The PDK used here is IHP SG13G2 with a modified .lib file: the timing, capacitance and power values were changed, while the .lef, .gds and wire RC files are unchanged. All results below are for the modified .lib, and differ from what the original PDK gives.

==> config.mk <==
export PLATFORM = ihp-sg13g2
export DESIGN_NAME = uart_tx_serializer
export DESIGN_NICKNAME = d
export VERILOG_FILES = /design/src/rtl/uart_tx_serializer.sv
export SDC_FILE = /design/constraint.sdc
export NUM_CORES = 1
export LEC_CHECK = 0
export BUFFER_PORTS_ARGS = -buffer_cell sg13g2_buf_2
export CAP_MARGIN = 20
export CORE_AREA = 22 22 85 88
export CTS_CLUSTER_DIAMETER = 60
export CTS_CLUSTER_SIZE = 5
export DETAILED_ROUTE_END_ITERATION = 10
export DIE_AREA = 0 0 107 110
export LIB_FILES = /design/modified/sg13g2_stdcell_typ_1p20V_25C.lib
export PLACE_DENSITY_LB_ADDON = 0.25
export SLEW_MARGIN = 30
export SYNTH_ARGS = -nofsm -noshare
export SYNTH_HDL_FRONTEND = slang
export SYNTH_SLANG_ARGS = --single-unit
==> constraint.sdc <==
create_clock -name clk -period 2.2 [get_ports clk]
set_clock_uncertainty 0.05 [all_clocks]
set_input_delay 0.33 -clock clk [delete_from_list [all_inputs] [get_ports clk]]
set_output_delay 0.33 -clock clk [all_outputs]
set_load 0.005 [all_outputs]
==> src/rtl/uart_tx_serializer.sv <==
// Byte-to-serial UART transmitter: start bit, 8 data bits LSB first, optional
// even parity, 1 or 2 stop bits. The line is registered and idles high.
module uart_tx_serializer #(
  parameter int CLKS_PER_BIT = 16,
  parameter int PARITY_EN    = 0,
  parameter int STOP_BITS    = 1
) (
  input  logic       clk,
  input  logic       rst_n,
  input  logic       tx_valid,
  input  logic [7:0] tx_data,
  output logic       tx_ready,
  output logic       txd,
  output logic       busy
);

  // state  | meaning
  // IDLE   | line high, ready for a byte
  // START  | driving start bit (0)
  // DATA   | driving shift register LSB, 8 bit times
  // PARITY | driving even parity bit
  // STOP   | driving stop bit(s) (1)
  typedef enum logic [2:0] {IDLE, START, DATA, PARITY, STOP} state_t;

  localparam int CW = (CLKS_PER_BIT > 1) ? $clog2(CLKS_PER_BIT) : 1;
  localparam logic [CW-1:0] RELOAD = CW'(CLKS_PER_BIT - 1);
  localparam logic LAST_STOP = (STOP_BITS == 2);

  state_t        state, state_nx;
  logic [CW-1:0] cnt, cnt_nx;
  logic [2:0]    idx, idx_nx;
  logic          stop_idx, stop_nx;
  logic [7:0]    sh, sh_nx;
  logic          par, par_nx;
  logic          line_nx;
  logic          tick;

  assign tick     = (cnt == '0);
  assign tx_ready = (state == IDLE);
  assign busy     = ~tx_ready;

  always_ff @(posedge clk or negedge rst_n) begin
    if (!rst_n) begin
      state    <= IDLE;
      cnt      <= '0;
      idx      <= '0;
      stop_idx <= 1'b0;
      sh       <= '0;
      par      <= 1'b0;
      txd      <= 1'b1;
    end else begin
      state    <= state_nx;
      cnt      <= cnt_nx;
      idx      <= idx_nx;
      stop_idx <= stop_nx;
      sh       <= sh_nx;
      par      <= par_nx;
      txd      <= line_nx;
    end
  end

  always_comb begin
    state_nx = state;
    cnt_nx   = cnt;
    idx_nx   = idx;
    stop_nx  = stop_idx;
    sh_nx    = sh;
    par_nx   = par;
    line_nx  = 1'b1;

    // one down-counter paces every bit; reload at each boundary keeps frames drift-free
    if (state != IDLE) begin
      cnt_nx = tick ? RELOAD : cnt - 1'b1;
    end

    case (state)
      IDLE: begin
        if (tx_valid) begin
          state_nx = START;
          sh_nx    = tx_data;
          par_nx   = ^tx_data;
          idx_nx   = '0;
          stop_nx  = 1'b0;
          cnt_nx   = RELOAD;
        end
      end
      START: begin
        if (tick) state_nx = DATA;
      end
      DATA: begin
        if (tick) begin
          sh_nx = {1'b0, sh[7:1]};
          if (idx == 3'd7) begin
            state_nx = (PARITY_EN != 0) ? PARITY : STOP;
          end else begin
            idx_nx = idx + 3'd1;
          end
        end
      end
      PARITY: begin
        if (tick) state_nx = STOP;
      end
      STOP: begin
        if (tick) begin
          if (stop_idx == LAST_STOP) begin
            state_nx = IDLE;
            cnt_nx   = '0;
          end else begin
            stop_nx = 1'b1;
          end
        end
      end
      default: state_nx = IDLE;
    endcase

    // line level follows the state being entered so txd comes straight from a flop
    case (state_nx)
      START:   line_nx = 1'b0;
      DATA:    line_nx = sh_nx[0];
      PARITY:  line_nx = par_nx;
      default: line_nx = 1'b1;
    endcase
  end

endmodule
==> ihp-sg13g2_excerpts/config.mk <==
# Some lines of ihp-sg13g2/config.mk
# The design's config.mk overrides what is set with ?=.
export DONT_USE_CELLS += \
sg13g2_lgcp_1 \
sg13g2_sighold \
sg13g2_slgcp_1 \
sg13g2_dfrbp_2
export IO_PLACER_V ?= Metal2
export IO_PLACER_H ?= Metal3
export CORE_MARGIN ?= 17.5
export PLACE_DENSITY ?= 0.65
export MIN_ROUTING_LAYER    ?= Metal2
export MAX_ROUTING_LAYER    ?= Metal5
==> ihp-sg13g2_excerpts/tech.lef <==
# Some lines of ihp-sg13g2/lef/sg13g2_tech.lef
LAYER Metal2
  TYPE ROUTING ;
  DIRECTION VERTICAL ;
  PITCH 0.48 ;
  WIDTH 0.20 ;
END Metal2
LAYER Metal3
  TYPE ROUTING ;
  DIRECTION HORIZONTAL ;
  PITCH 0.42 ;
  WIDTH 0.20 ;
END Metal3
LAYER Metal4
  TYPE ROUTING ;
  DIRECTION VERTICAL ;
  PITCH 0.48 ;
  WIDTH 0.20 ;
END Metal4
LAYER Metal5
  TYPE ROUTING ;
  DIRECTION HORIZONTAL ;
  PITCH 0.42 ;
  WIDTH 0.20 ;
END Metal5
# Some lines of ihp-sg13g2/lef/sg13g2_stdcell.lef
SITE CoreSite
  CLASS CORE ;
  SIZE 0.48 BY 3.78 ;
END CoreSite
==> ihp-sg13g2_excerpts/setRC.tcl <==
# Some lines of ihp-sg13g2/setRC.tcl
# kohm/um and pF/um, for estimates until the routed wires are extracted.
set_layer_rc -layer Metal2 -resistance 2.53519E-03 -capacitance 1.69121E-04
set_layer_rc -layer Metal3 -resistance 1.54329E-03 -capacitance 1.82832E-04
set_layer_rc -layer Metal4 -resistance 6.31424E-04 -capacitance 1.66454E-04
set_layer_rc -layer Metal5 -resistance 6.84051E-04 -capacitance 8.57431E-05
set_wire_rc -signal -resistance 2.07259E-03 -capacitance 1.73072E-04
set_wire_rc -clock -resistance 2.48603E-03 -capacitance 1.44812E-04
==> ihp-sg13g2_excerpts/modified/cells.lib <==
/* modified .lib (not the original values) */
/* Excerpt of the modified library that the flow read. It holds, for a selection of cell families,
   the type with the most total area after synthesis of run 1. Some cells of the worst setup path
   after synthesis of run 1 are included. Delay tables are given for some arcs of that path, cut to
   the rows and columns near its slews and loads. Of an arc's conditions, only those that set its
   delay on the path are kept. Further tables are examples, with their first few index points only.
   Other cells, attributes and tables are omitted. */
/* /design/modified/sg13g2_stdcell_typ_1p20V_25C.lib (modified) */
library (sg13g2_stdcell_typ_1p20V_25C) {
  delay_model : table_lookup;
  capacitive_load_unit (1,pf);
  leakage_power_unit : "1pW";
  time_unit : "1ns";
  voltage_unit : "1V";
  nom_voltage : 1.2;
  power_lut_template (POWER_7x7ds1) {
    variable_1 : input_transition_time;
    variable_2 : total_output_net_capacitance;
  }
  lu_table_template (TIMING_DELAY_7x7ds1) {
    variable_1 : input_net_transition;
    variable_2 : total_output_net_capacitance;
  }
  power_lut_template (passive_POWER_7x1ds1) {
    variable_1 : input_transition_time;
  }
  cell (sg13g2_a22oi_1) {
    area : 10.8486;
    cell_leakage_power : 76.3758;
    pin (Y) {
      direction : "output";
      function : "!((A1*A2)+(B1*B2))";
      timing () {
        related_pin : "A2";
        timing_sense : negative_unate;
        timing_type : combinational;
        when : "(A1 * B1)";
        cell_rise (TIMING_DELAY_7x7ds1) {
          index_1 ("0.0966, 0.174");
          index_2 ("0.001, 0.0234");
          values ( \
            "0.130755, 0.32311", \
            "0.157652, 0.36366" \
          );
        }
      }
      internal_power () {
        related_pin : "B2";
        rise_power (POWER_7x7ds1) {
          index_1 ("0.0186, 0.0966, 0.174");
          index_2 ("0.001, 0.0234");
          values ( \
            "0.0043663, 0.0047786", \
            "0.00391949, 0.00439707", \
            "0.00400791, 0.00436432" \
          );
        }
      }
    }
    pin (A1) {
      direction : "input";
      capacitance : 0.002576;
      rise_capacitance : 0.00255687;
      fall_capacitance : 0.00259512;
    }
    pin (A2) {
      direction : "input";
      capacitance : 0.00256942;
      rise_capacitance : 0.00261206;
      fall_capacitance : 0.00252679;
    }
    pin (B1) {
      direction : "input";
      capacitance : 0.00252143;
      rise_capacitance : 0.00263529;
      fall_capacitance : 0.00240758;
    }
    pin (B2) {
      direction : "input";
      capacitance : 0.00250277;
      rise_capacitance : 0.0025554;
      fall_capacitance : 0.00245016;
    }
  }
  cell (sg13g2_and2_1) {
    area : 9.072;
    cell_leakage_power : 77.0616;
    pin (X) {
      direction : "output";
      function : "(A*B)";
      timing () {
        related_pin : "A";
        timing_sense : positive_unate;
        timing_type : combinational;
        cell_rise (TIMING_DELAY_7x7ds1) {
          index_1 ("0.0186, 0.0966, 0.174");
          index_2 ("0.001, 0.0234, 0.039");
          values ( \
            "0.0841978, 0.171554, 0.227057", \
            "0.125079, 0.213671, 0.269077", \
            "0.151906, 0.241548, 0.297241" \
          );
        }
      }
    }
    pin (A) {
      direction : "input";
      capacitance : 0.00249171;
      rise_capacitance : 0.00249348;
      fall_capacitance : 0.00248993;
    }
    pin (B) {
      direction : "input";
      capacitance : 0.0024854;
      rise_capacitance : 0.00253771;
      fall_capacitance : 0.00243309;
    }
  }
  cell (sg13g2_buf_2) {
    area : 9.072;
    cell_leakage_power : 127.081;
    pin (X) {
      direction : "output";
      function : "A";
    }
    pin (A) {
      direction : "input";
      capacitance : 0.00324788;
      rise_capacitance : 0.00330212;
      fall_capacitance : 0.00319364;
    }
  }
  cell (sg13g2_buf_4) {
    area : 14.5152;
    pin (X) {
      direction : "output";
      function : "A";
      timing () {
        related_pin : "A";
        timing_sense : positive_unate;
        timing_type : combinational;
        cell_fall (TIMING_DELAY_7x7ds1) {
          index_1 ("0.0186, 0.0966");
          index_2 ("0.001, 0.0936");
          values ( \
            "0.0892958, 0.181104", \
            "0.142778, 0.236029" \
          );
        }
      }
    }
    pin (A) {
      direction : "input";
      capacitance : 0.00459067;
      rise_capacitance : 0.00478541;
      fall_capacitance : 0.00439594;
    }
  }
  cell (sg13g2_dfrbpq_1) {
    area : 48.9888;
    cell_leakage_power : 275.679;
    pin (Q) {
      direction : "output";
      function : "IQ";
      timing () {
        related_pin : "CLK";
        timing_sense : non_unate;
        timing_type : rising_edge;
        cell_fall (TIMING_DELAY_7x7ds1) {
          index_1 ("0.0186, 0.0966");
          index_2 ("0.0234, 0.039");
          values ( \
            "0.317859, 0.370471", \
            "0.375217, 0.428037" \
          );
        }
      }
    }
    pin (CLK) {
      direction : "input";
      capacitance : 0.0026035;
      rise_capacitance : 0.00279119;
      fall_capacitance : 0.00238453;
      internal_power () {
        rise_power (passive_POWER_7x1ds1) {
          index_1 ("0.0186, 0.0966, 0.174");
          values ( \
            "0.019111, 0.0184427, 0.0184883" \
          );
        }
      }
    }
    pin (D) {
      direction : "input";
      capacitance : 0.00133444;
      rise_capacitance : 0.00132496;
      fall_capacitance : 0.00134394;
    }
    pin (RESET_B) {
      direction : "input";
      capacitance : 0.00478146;
      rise_capacitance : 0.00479079;
      fall_capacitance : 0.00477368;
    }
    ff (IQ,IQN) {
      clear : "RESET_B'";
      clocked_on : "CLK";
      next_state : "D";
    }
  }
  cell (sg13g2_inv_1) {
    area : 5.4432;
    cell_leakage_power : 42.2121;
    pin (Y) {
      direction : "output";
      function : "!(A)";
      timing () {
        related_pin : "A";
        timing_sense : negative_unate;
        timing_type : combinational;
        cell_fall (TIMING_DELAY_7x7ds1) {
          index_1 ("0.0966, 0.174");
          index_2 ("0.001, 0.0234");
          values ( \
            "0.0547642, 0.162633", \
            "0.0695614, 0.209615" \
          );
        }
      }
    }
    pin (A) {
      direction : "input";
      capacitance : 0.00252336;
      rise_capacitance : 0.0025689;
      fall_capacitance : 0.00247782;
    }
  }
  cell (sg13g2_nand2_1) {
    area : 7.2576;
    cell_leakage_power : 43.8726;
    pin (Y) {
      direction : "output";
      function : "!(A*B)";
      timing () {
        related_pin : "A";
        timing_sense : negative_unate;
        timing_type : combinational;
        cell_rise (TIMING_DELAY_7x7ds1) {
          index_1 ("0.0186, 0.0966, 0.174");
          index_2 ("0.001, 0.0234, 0.039");
          values ( \
            "0.0324867, 0.12421, 0.186037", \
            "0.062499, 0.185204, 0.249236", \
            "0.0774764, 0.23353, 0.305211" \
          );
        }
      }
      internal_power () {
        related_pin : "B";
        rise_power (POWER_7x7ds1) {
          index_1 ("0.0186, 0.0966, 0.174");
          index_2 ("0.001, 0.0234, 0.039");
          values ( \
            "0.00324167, 0.00348686, 0.00344584", \
            "0.00298816, 0.00326064, 0.00326927", \
            "0.00318149, 0.00315815, 0.00321982" \
          );
        }
      }
    }
    pin (A) {
      direction : "input";
      capacitance : 0.00297251;
      rise_capacitance : 0.00301547;
      fall_capacitance : 0.00292955;
    }
    pin (B) {
      direction : "input";
      capacitance : 0.00306746;
      rise_capacitance : 0.00318891;
      fall_capacitance : 0.00294601;
    }
  }
  cell (sg13g2_nor2_1) {
    area : 7.2576;
    cell_leakage_power : 75.4604;
    pin (Y) {
      direction : "output";
      function : "!(A+B)";
    }
    pin (A) {
      direction : "input";
      capacitance : 0.00319271;
      rise_capacitance : 0.00316279;
      fall_capacitance : 0.00322264;
    }
    pin (B) {
      direction : "input";
      capacitance : 0.00306501;
      rise_capacitance : 0.00314241;
      fall_capacitance : 0.00298761;
    }
  }
  cell (sg13g2_nor2_2) {
    area : 10.8864;
    pin (Y) {
      direction : "output";
      function : "!(A+B)";
      timing () {
        related_pin : "B";
        timing_sense : negative_unate;
        timing_type : combinational;
        cell_fall (TIMING_DELAY_7x7ds1) {
          index_1 ("0.174, 0.3294, 0.6408");
          index_2 ("0.001, 0.0234, 0.039");
          values ( \
            "0.0757876, 0.176068, 0.220746", \
            "0.0945017, 0.234552, 0.29413", \
            "0.1182, 0.315976, 0.4014" \
          );
        }
      }
    }
    pin (A) {
      direction : "input";
      capacitance : 0.00609349;
      rise_capacitance : 0.00604548;
      fall_capacitance : 0.00614149;
    }
    pin (B) {
      direction : "input";
      capacitance : 0.00588454;
      rise_capacitance : 0.00603868;
      fall_capacitance : 0.00573039;
    }
  }
  cell (sg13g2_o21ai_1) {
    area : 9.072;
    cell_leakage_power : 93.7136;
    pin (Y) {
      direction : "output";
      function : "!((A1+A2)*B1)";
      timing () {
        related_pin : "A1";
        timing_sense : negative_unate;
        timing_type : combinational;
        cell_rise (TIMING_DELAY_7x7ds1) {
          index_1 ("0.0186, 0.0966, 0.174");
          index_2 ("0.001, 0.0234");
          values ( \
            "0.100931, 0.337677", \
            "0.143976, 0.386608", \
            "0.171965, 0.428485" \
          );
        }
      }
    }
    pin (A1) {
      direction : "input";
      capacitance : 0.00401214;
      rise_capacitance : 0.00412237;
      fall_capacitance : 0.00390191;
    }
    pin (A2) {
      direction : "input";
      capacitance : 0.00397531;
      rise_capacitance : 0.00419777;
      fall_capacitance : 0.00375286;
    }
    pin (B1) {
      direction : "input";
      capacitance : 0.00381946;
      rise_capacitance : 0.00392655;
      fall_capacitance : 0.00371237;
    }
  }
  cell (sg13g2_or2_1) {
    area : 9.072;
    cell_leakage_power : 79.2775;
    pin (X) {
      direction : "output";
      function : "(A+B)";
    }
    pin (A) {
      direction : "input";
      capacitance : 0.00234531;
      rise_capacitance : 0.00233634;
      fall_capacitance : 0.00235428;
    }
    pin (B) {
      direction : "input";
      capacitance : 0.00218226;
      rise_capacitance : 0.00223151;
      fall_capacitance : 0.00213301;
    }
  }
  cell (sg13g2_or4_1) {
    area : 14.5152;
    pin (X) {
      direction : "output";
      function : "(A+B+C+D)";
      timing () {
        related_pin : "B";
        timing_sense : positive_unate;
        timing_type : combinational;
        cell_fall (TIMING_DELAY_7x7ds1) {
          index_1 ("0.0966, 0.174");
          index_2 ("0.001, 0.0234");
          values ( \
            "0.20993, 0.29789", \
            "0.229934, 0.318511" \
          );
        }
      }
    }
    pin (A) {
      direction : "input";
      capacitance : 0.00245846;
      rise_capacitance : 0.00247097;
      fall_capacitance : 0.00244595;
    }
    pin (B) {
      direction : "input";
      capacitance : 0.00237229;
      rise_capacitance : 0.00240564;
      fall_capacitance : 0.00233896;
    }
    pin (C) {
      direction : "input";
      capacitance : 0.00234117;
      rise_capacitance : 0.0023896;
      fall_capacitance : 0.00229275;
    }
    pin (D) {
      direction : "input";
      capacitance : 0.00226318;
      rise_capacitance : 0.00236224;
      fall_capacitance : 0.00216411;
    }
  }
  cell (sg13g2_xnor2_1) {
    area : 14.5152;
    cell_leakage_power : 99.3312;
    pin (Y) {
      direction : "output";
      function : "!(A^B)";
      timing () {
        related_pin : "A";
        timing_sense : non_unate;
        timing_type : combinational;
        cell_rise (TIMING_DELAY_7x7ds1) {
          index_1 ("0.0186, 0.0966, 0.174");
          index_2 ("0.001, 0.0234");
          values ( \
            "0.0516763, 0.177094", \
            "0.0778409, 0.207654", \
            "0.0940948, 0.234049" \
          );
        }
      }
    }
    pin (A) {
      direction : "input";
      capacitance : 0.00579044;
      rise_capacitance : 0.00582463;
      fall_capacitance : 0.00575626;
    }
    pin (B) {
      direction : "input";
      capacitance : 0.00524096;
      rise_capacitance : 0.0052629;
      fall_capacitance : 0.00521902;
    }
  }
}
(results with the modified .lib)
# The excerpt's cells in the synthesized netlist of run 1
# synth_cells_by_type
cell_type	count	area_um2
dfrbpq_1	20	979.8
nand2_1	19	137.9
a22oi_1	10	108.5
xnor2_1	7	101.6
o21ai_1	8	72.6
inv_1	8	43.5
nor2_1	6	43.5
or2_1	3	27.2
and2_1	2	18.1
buf_2	2	18.1
buf_4	1	14.5
or4_1	1	14.5
nor2_2	1	10.9
types not in the excerpt (12)	29	313.9
total	117	1904.7

# Worst setup path after synthesis of run 1, arc by arc
# No wires, ideal clock.
# synth_path_start
path_kind	register to register
launch_clk_at_ns	0.0000
# synth_path_arcs
cell_type	arc	edge_in_out	input_transition_ns	load_pF	cell_delay_ns	out_arrival_ns
dfrbpq_1	CLK -> Q	rise -> fall	0.0000	0.0241	0.3064	0.3064
or4_1	B -> X	fall -> fall	0.1226	0.0044	0.2300	0.5364
buf_4	A -> X	fall -> fall	0.0475	0.0195	0.1276	0.6640
nor3_2	C -> Y	fall -> rise	0.0440	0.0302	0.2923	0.9563
nor2_2	B -> Y	rise -> fall	0.3507	0.0202	0.2196	1.1759
a22oi_1	A2 -> Y	fall -> rise	0.1616	0.0026	0.1676	1.3435
inv_1	A -> Y	rise -> fall	0.1036	0.0013	0.0578	1.4013
# synth_path_end
arrival_time_ns	1.4013
required_ns	1.9615
path_slack_ns	0.5602

(results with the modified .lib)
==> results of run 1 <==
layout make-up:
type | count | area, sq um | area share [%]
inverters | 8 | 43.5 | 2.09
multi-input cells | 86 | 849 | 40.7
flip-flops and latches | 20 | 980 | 47.0
repair buffers | 20 | 169 | 8.09
clock buffers | 5 | 45.4 | 2.17
metrics by stage:
stage	power [mW]	std cells	util, %	setup WS (ns)	hold WS, ns
finish	1.69	139	51.6	0.408	0.258
global route	1.75	139	51.6	0.246	0.240
CTS	1.70	139	51.6	0.388	0.240
detailed placement	1.57	134	50.5	0.440	0.394
global placement	1.57	134	50.5	0.435	0.397
floorplan	1.48	117	-	0.560	0.365
synth_stat cells (2+ instances only):
cell type	instances
and2_1	2
buf_2	2
a22oi_1	10
nor2_1	6
dfrbpq_1	20
o21ai_1	8
nor3_1	3
or2_1	3
nand2_1	19
a21oi_1	6
a21o_1	2
nor3_2	2
nand3_1	8
xnor2_1	7
or2_2	2
inv_1	8
worst max path at each step:
stage                         from      to  slack (ns)
final                     state[2]     txd        0.41
after global routing      state[2]    busy        0.25
after CTS                 state[2]    busy        0.39
after detailed placement    cnt[1]     txd        0.44
after global placement      cnt[1]     txd        0.44
after floorplan             cnt[1]  idx[0]        0.56
flip-flops by register name (all words and copies together), names as in the netlist:
signal / cells
state: 3
idx: 3
txd: 1
cnt: 4
par: 1
sh: 8
worst max-delay path, cell delays in order (launching register included):
cell and delay, ns:
dfrbpq_1 0.41, nor3_2 0.22, and2_1 0.20, buf_1 0.26, nor2_1 0.13, a21oi_1 0.19, a22oi_1 0.15
power breakdown:
| part | internal, mW | switching [mW] |
|---|---|---|
| registers | 1.17 | 0.0757 |
| logic | 0.171 | 0.136 |
| clock network | 0.0668 | 0.0759 |
| total | 1.40 | 0.288 |
logic make-up after synthesis:
logic type | synth area share (%)
simple gates | 25.5
compound gates | 13.7
flops | 51.4
buf+inv | 4.00
xor+xnor | 5.33
placed cells by master, fill, tap and decap left out:
cell type,n
dfrbpq_1,20
nand2_1,19
buf_2,18
a22oi_1,10
inv_1,8
nand3_1,8
o21ai_1,8
xnor2_1,7
buf_1,7
nor2_1,6
a21oi_1,6
or2_1,3
nor3_1,3
nor3_2,2
and2_1,2
or2_2,2
a21o_1,2
nand2b_2,1
or4_1,1
nor4_2,1
nand4_1,1
nor4_1,1
nand3b_1,1
nand2b_1,1
nor2_2,1
per-layer routing:
| metal | global-route usage (%) | vias up | wire length [um] |
|---|---|---|---|
| Metal1 | - | 465 | - |
| Metal2 | 10.7 | 390 | 1550 |
| Metal3 | 6.50 | 24 | 1490 |
| Metal4 | 0 | 0 | 120 |
| Metal5 | 0 | - | 0 |
==> reports/results.tsv, run 1 <==
metric	value	unit
outcome	finished, final reports clean	
vias	879	
worstPathRequired	2.26	ns
dp_hpwl	2440	um
grt_pass1_wl	5260	um
grt_max_degree	9	
tns	0	ns
die_height	110	um
overflow	0	
r2r_end	txd	
antennaDiodeCount	0	
layout-drive-gt1-share	18.0	%
r2r-start	state[2]	
final_max_slew_viol_count	0	
arrival	1.86	ns
placed_area	2040	sq um
synth_top_cell_area_share	51.4	%
p_leak	79.1	nW
cts_buffers	5	
port_buffers	13	
die_x	107	um
hp-class	in -> reg	
reg2reg_slack	0.41	ns
drc	0	
yosysTopAreaCell	dfrbpq_1	
nNetsFinal	152	
hp-start	tx_data[7]	
worstHoldEndpoint	sh[7]	
ctsHtreeMaxLevel	2	
fin_crit_sh	81.5	%
syn_area_per_cell	16.3	sq um
maxCapViolCount	0	
clock_latency	0.31	ns
fmax	558	MHz
core_area	4040	sq um
avgViaCountPerCell	6.32	
numClockSinks	20	
n_fill_cell	241	
area_growth	9.52	%
first_pass_iters	4	
antenna_left	0	
cts_hold_buf	0	
p_per_area	811	nW/um^2
period_minus_slack	1.79	ns
initial_core_util	47.1	%
die-area	11800	sq um
ys_seq_elements	20	
setup_viol	0	
slew-limit-headroom	86.9	%
cts_root_buf	buf_2	
synth_area	1910	sq um
taps	0	
synth.distinct_cells	25	
drv_fanout	0	
rsz0062_at_grt	no	
crit_path_end_kind	register	
holdPathStages	3	
std_cell_rows	17	
critPathKind	reg -> reg	
synthFlopType	dfrbpq_1	
wl	3160	um
cts_tree	done	
clk_path_buf_depth	2	
grt_usage	4.18	%
routedWlPerCell	22.7	um
critPathMaxFanout	8	
post-route-cell-area	2090	sq um
worst_slew_pin_slew	0.327	ns
synth.net_count	128	
finalWeightedCongestion	0.506	
antenna_found_initial	0	
postCtsSetupBuffers	0	
ioPinCount	14	
syn_inst	117	
irDropWorstVdd	7.71	mV
cts.repair.resized	0	
drt-initial-drc-count	95	
grt_pass1_vias	845	
worstSetupStartpointType	register	
final_hold_viol_count	0	
yosys_warnings	1	
reg2reg_depth	6	
synth_seq_area_share	51.4	%
synth_area_leaders	dfrbpq_1 (51%), nand2_1 (7.2%), a22oi_1 (5.7%)	
clkTransAtPathRegs	0.09	ns
No activity file was read; power rests on OpenSTA's default activity.
==> run 2, diff against run 1 <==
==> constraint.sdc (replaced) <==
create_clock -name clk -period 1.8 [get_ports clk]
set_clock_uncertainty 0.05 [all_clocks]
set_input_delay 0.27 -clock clk [delete_from_list [all_inputs] [get_ports clk]]
set_output_delay 0.27 -clock clk [all_outputs]
set_load 0.005 [all_outputs]
(results with the modified .lib)
==> reports/results.tsv, run 2 (synthesis results as in run 1) <==
metric	value	unit
die_height	110	um
wl	3420	um
cts_hold_buf	0	
grtUsagemetal3	6.18	%
r2r_end	txd	
clock_latency	0.30	ns
hp-start	tx_data[7]	
grt.busiest_layer	Metal2	
worstHoldEndpoint	sh[7]	
slew-limit-headroom	86.9	%
largestRegisters	sh x8, cnt x4	
grt_pass1_wl	5130	um
grt_max_degree	9	
cts_buffers	5	
most-common-layout-cells	buf_2 (20), nand2_1 (19), dfrbpq_1 (19), buf_1 (11), a22oi_1 (10)	
fin_crit_sh	95.7	%
vias	910	
outcome	finished, final reports clean	
dpl.cell_count	139	
area_growth	12.9	%
drt-metal2-wl	1940	um
initial_core_util	47.1	%
clk_path_buf_depth	2	
holdPathStages	3	
std_cell_rows	17	
setup_slack	0.0779	ns
placed_area	2080	sq um
ioPinCount	14	
antenna_found_initial	0	
die-area	11800	sq um
wl_metal4	23	um
dp_hpwl	2600	um
core_area	4040	sq um
n_fill_cell	247	
antennaDiodeCount	0	
layout.cells.non_filler	146	
largest_register_ffs	8	
avgViaCountPerCell	6.23	
drt-initial-drc-count	66	
critPathLaunch	state[2]	
drc	0	
crit_path_end_kind	register	
worstSetupStartpointType	register	
antenna_left	0	
taps	0	
grt_pass1_vias	877	
post-place-ws	0.0807	ns
mostFrequentLayoutCell	buf_2	
period_minus_slack	1.72	ns
wl_metal3	1460	um
maxCapViolCount	0	
metal4_usage	0	%
post-route-cell-area	2150	sq um
critPathMaxFanout	6	
ctsHtreeMaxLevel	2	
die_x	107	um
finalWeightedCongestion	0.509	
worstPathRequired	1.84	ns
clkTransAtPathRegs	0.08	ns
first_pass_iters	4	
reg2reg_slack	0.08	ns
r2r-start	state[2]	
cts_root_buf	buf_2	
fmax	581	MHz
p_per_area	978	nW/um^2
hp-class	in -> reg	
drv_fanout	0	
arrival	1.76	ns
regMostFlops	sh	
worst_slew_pin_slew	0.329	ns
layout-drive-gt1-share	19.9	%
final_max_slew_viol_count	0	
critPathKind	reg -> reg	
port_buffers	13	
irDropWorstVdd	6.93	mV
cts_tree	done	
tns	0	ns
grt_usage	4.13	%
overflow	0	
grt_use_metal2	10.9	%
power	2.10	mW
setup_viol	0	
routedWlPerCell	23.4	um
final_hold_viol_count	0	
p_leak	75.6	nW
nNetsFinal	159	
numClockSinks	20	
reg2reg_depth	5	
==> run 2: per-stage QoR <==
step | util, % | hold WS (ns)
after floorplan | - | 0.365
after global placement | 51.6 | 0.384
after detailed placement | 51.6 | 0.391
after CTS | 52.7 | 0.180
after global routing | 53.2 | 0.175
final | 53.2 | 0.190
==> run 2: metal layers <==
| layer | vias up | share of wire, % |
|---|---|---|
| Metal4 | 0 | 0.67 |
| Metal5 | - | 0 |
| Metal3 | 9 | 43 |
| Metal2 | 423 | 57 |
| Metal1 | 478 | - |
==> run 2: final cells by class <==
type                    instances  area, sq um  area share [%]
inverters                       8         43.5            2.03
flip-flops and latches         20          982            45.7
clock buffers                   5         45.4            2.11
repair buffers                 27          230            10.7
multi-input cells              86          849            39.5
==> run 2: report_power, final <==
group | internal, mW | switching [mW]
registers | 1.43 | 0.0942
logic | 0.226 | 0.177
clock network | 0.0815 | 0.0930
==> run 2: how the worst max path moves through the flow <==
stage              to  slack [ns]  depth (start not counted)
6_report          txd        0.08                          5
2_1_floorplan  idx[0]        0.16                          6
3_3_place_gp    sh[3]        0.17                          5
5_1_grt           txd       -0.02                          5
3_5_place_dp      txd        0.08                          5
4_1_cts           txd        0.04                          5
==> run 2: critical path, stage by stage, from the launching register on <==
cell	delay [ns]
dfrbpq_1	0.39
nand2b_2	0.27
nor2_1	0.24
a21o_1	0.26
nand3_1	0.14
a22oi_1	0.16
==> run 2: what timing repair did <==
action | 4_1_cts | 5_1_grt
hold endpoints to repair | 0 | 0
resized for setup | 0 | 3
endpoints found under the setup margin | 0 | 9
setup buffers | 0 | 2
==> run 3, diff against run 2 <==
--- a/config.mk
+++ b/config.mk
@@ -13,7 +13,7 @@
 export DETAILED_ROUTE_END_ITERATION = 10
 export DIE_AREA = 0 0 107 110
 export LIB_FILES = /design/modified/sg13g2_stdcell_typ_1p20V_25C.lib
-export PLACE_DENSITY_LB_ADDON = 0.25
+export PLACE_DENSITY = 0.67
 export SLEW_MARGIN = 30
 export SYNTH_ARGS = -nofsm -noshare
 export SYNTH_HDL_FRONTEND = slang
(results with the modified .lib)
==> reports/results.tsv, run 3 (synthesis results as in run 1) <==
metric	value	unit
crit_slowest_cell	dfrbpq_2	
r2r-start	cnt[1]	
dp_hpwl	2530	um
nNetsFinal	161	
hp-start	tx_data[7]	
most-common-layout-cells	buf_2 (21), nand2_1 (19), dfrbpq_1 (16), buf_1 (12), a22oi_1 (10)	
irDropWorstVdd	10.2	mV
clkTransAtPathRegs	0.08	ns
die-area	11800	sq um
fmax	578	MHz
critPathLaunch	cnt[1]	
grt_max_degree	9	
hold_ws	0.191	ns
area_growth	14.5	%
worstPathRequired	1.89	ns
setup_viol	0	
mostFrequentLayoutCell	buf_2	
largestRegisters	sh x8, cnt x4	
grt_pass1_vias	892	
p_sw	0.364	mW
ctsHtreeMaxLevel	2	
arrival	1.82	ns
wl	3310	um
die_height	110	um
clockPowerShare	8.0	%
p_int	1.77	mW
p_per_area	976	nW/um^2
finalWeightedCongestion	0.514	
overflow	0	
port_buffers	13	
numClockSinks	20	
slowest_delay	0.36	ns
routedWlPerCell	22.4	um
grt_pass1_wl	5280	um
avgViaCountPerCell	6.30	
combPwrFrac	20.1	%
power	2.13	mW
maxCapViolCount	0	
core_area	4040	sq um
crit_path_end_kind	register	
cts_tree	done	
clock_latency	0.31	ns
antenna_left	0	
p_leak	77.4	nW
outcome	finished, final reports clean	
antennaDiodeCount	0	
clk_path_buf_depth	2	
antenna_found_initial	0	
critPathKind	reg -> reg	
vias	933	
slew-limit-headroom	86.7	%
drt-initial-drc-count	79	
final_util	54.0	%
regArea	987	sq um
cts_buffers	5	
taps	0	
critPathTopFamily	simple AND/OR/NAND/NOR gates	
largest_register_ffs	8	
worst_slew_pin_slew	0.333	ns
std_cell_rows	17	
first_pass_iters	4	
initial_core_util	47.1	%
final_hold_viol_count	0	
n_fill_cell	233	
grt_usage	4.23	%
regMostFlops	sh	
final_max_slew_viol_count	0	
drc	0	
cts_hold_buf	0	
cts_root_buf	buf_2	
drv_fanout	0	
hp-class	in -> reg	
worst-path-buf-inv	1	
critPathMaxFanout	7	
layout-drive-gt1-share	22.3	%
ioPinCount	14	
die_x	107	um
worstSetupStartpointType	register	
power.share.switching	17.1	%
fin_crit_sh	96.1	%
multi_input_area	849	sq um
seqPwrFrac	71.9	%
path_cells	or4_1, nor3_2, nor2_2, a22oi_1, inv_1	
period_minus_slack	1.73	ns
-- run 3: changes by cell type in the layout (fill, tap and decap cells not counted), sizes merged --
cell	delta
buf	+2
-- run 3: power by group through the flow --
stage	Combinational, mW	Clock (mW)	Sequential (mW)
3_5_place_dp	0.395	0	1.55
5_1_grt	0.470	0.194	1.54
6_report	0.428	0.170	1.53
3_3_place_gp	0.387	0	1.54
4_1_cts	0.398	0.176	1.52
2_1_floorplan	0.285	0	1.52
-- run 3: area by class of cell --
type / count / area share, %
multi-input cells: 86 / 38.9
inverters: 8 / 2.00
repair buffers: 29 / 11.7
flip-flops and latches: 20 / 45.3
clock buffers: 5 / 2.08
-- run 3: final timing paths --
kind | endpoint | slack, ns | depth (start not counted)
worst min register to register | sh[6] | 0.43 | 2
worst min-delay path | sh[7] | 0.19 | 3
max in group asynchronous | sh[5] | 0.99 | 2
worst max register to register | idx[0] | 0.07 | 5
worst max-delay path | idx[0] | 0.07 | 5
min in group asynchronous | sh[3] | 0.24 | 1
-- run 3: what timing repair did --
| item | 4_1_cts | 5_1_grt |
|---|---|---|
| setup endpoints to repair | 0 | 10 |
| setup buffers | 0 | 7 |
| gates resized for setup | 0 | 6 |
-- run 3: per-stage QoR --
step	setup slack (ns)	area [sq um]	instances	TNS, ns
floorplan	0.160	1910	117	0
global placement	0.168	2070	136	0
detailed placement	0.105	2070	136	0
CTS	0.0588	2120	141	0
global route	-0.0226	2180	148	-0.0619
finish	0.0699	2180	148	0
-- run 3: metal layers --
| layer | routed length [um] | part of all wire, % | up-vias | GRT usage, % |
|---|---|---|---|---|
| Metal1 | - | - | 483 | - |
| Metal2 | 1670 | 51 | 420 | 10.5 |
| Metal3 | 1490 | 45 | 30 | 6.82 |
| Metal4 | 152 | 4.6 | 0 | 0 |
| Metal5 | 0 | 0 | - | 0 |
-- run 3: worst min-delay path, stage by stage --
cell	delay, ns
buf_2	0.10
nand2_1	0.06
o21ai_1	0.07
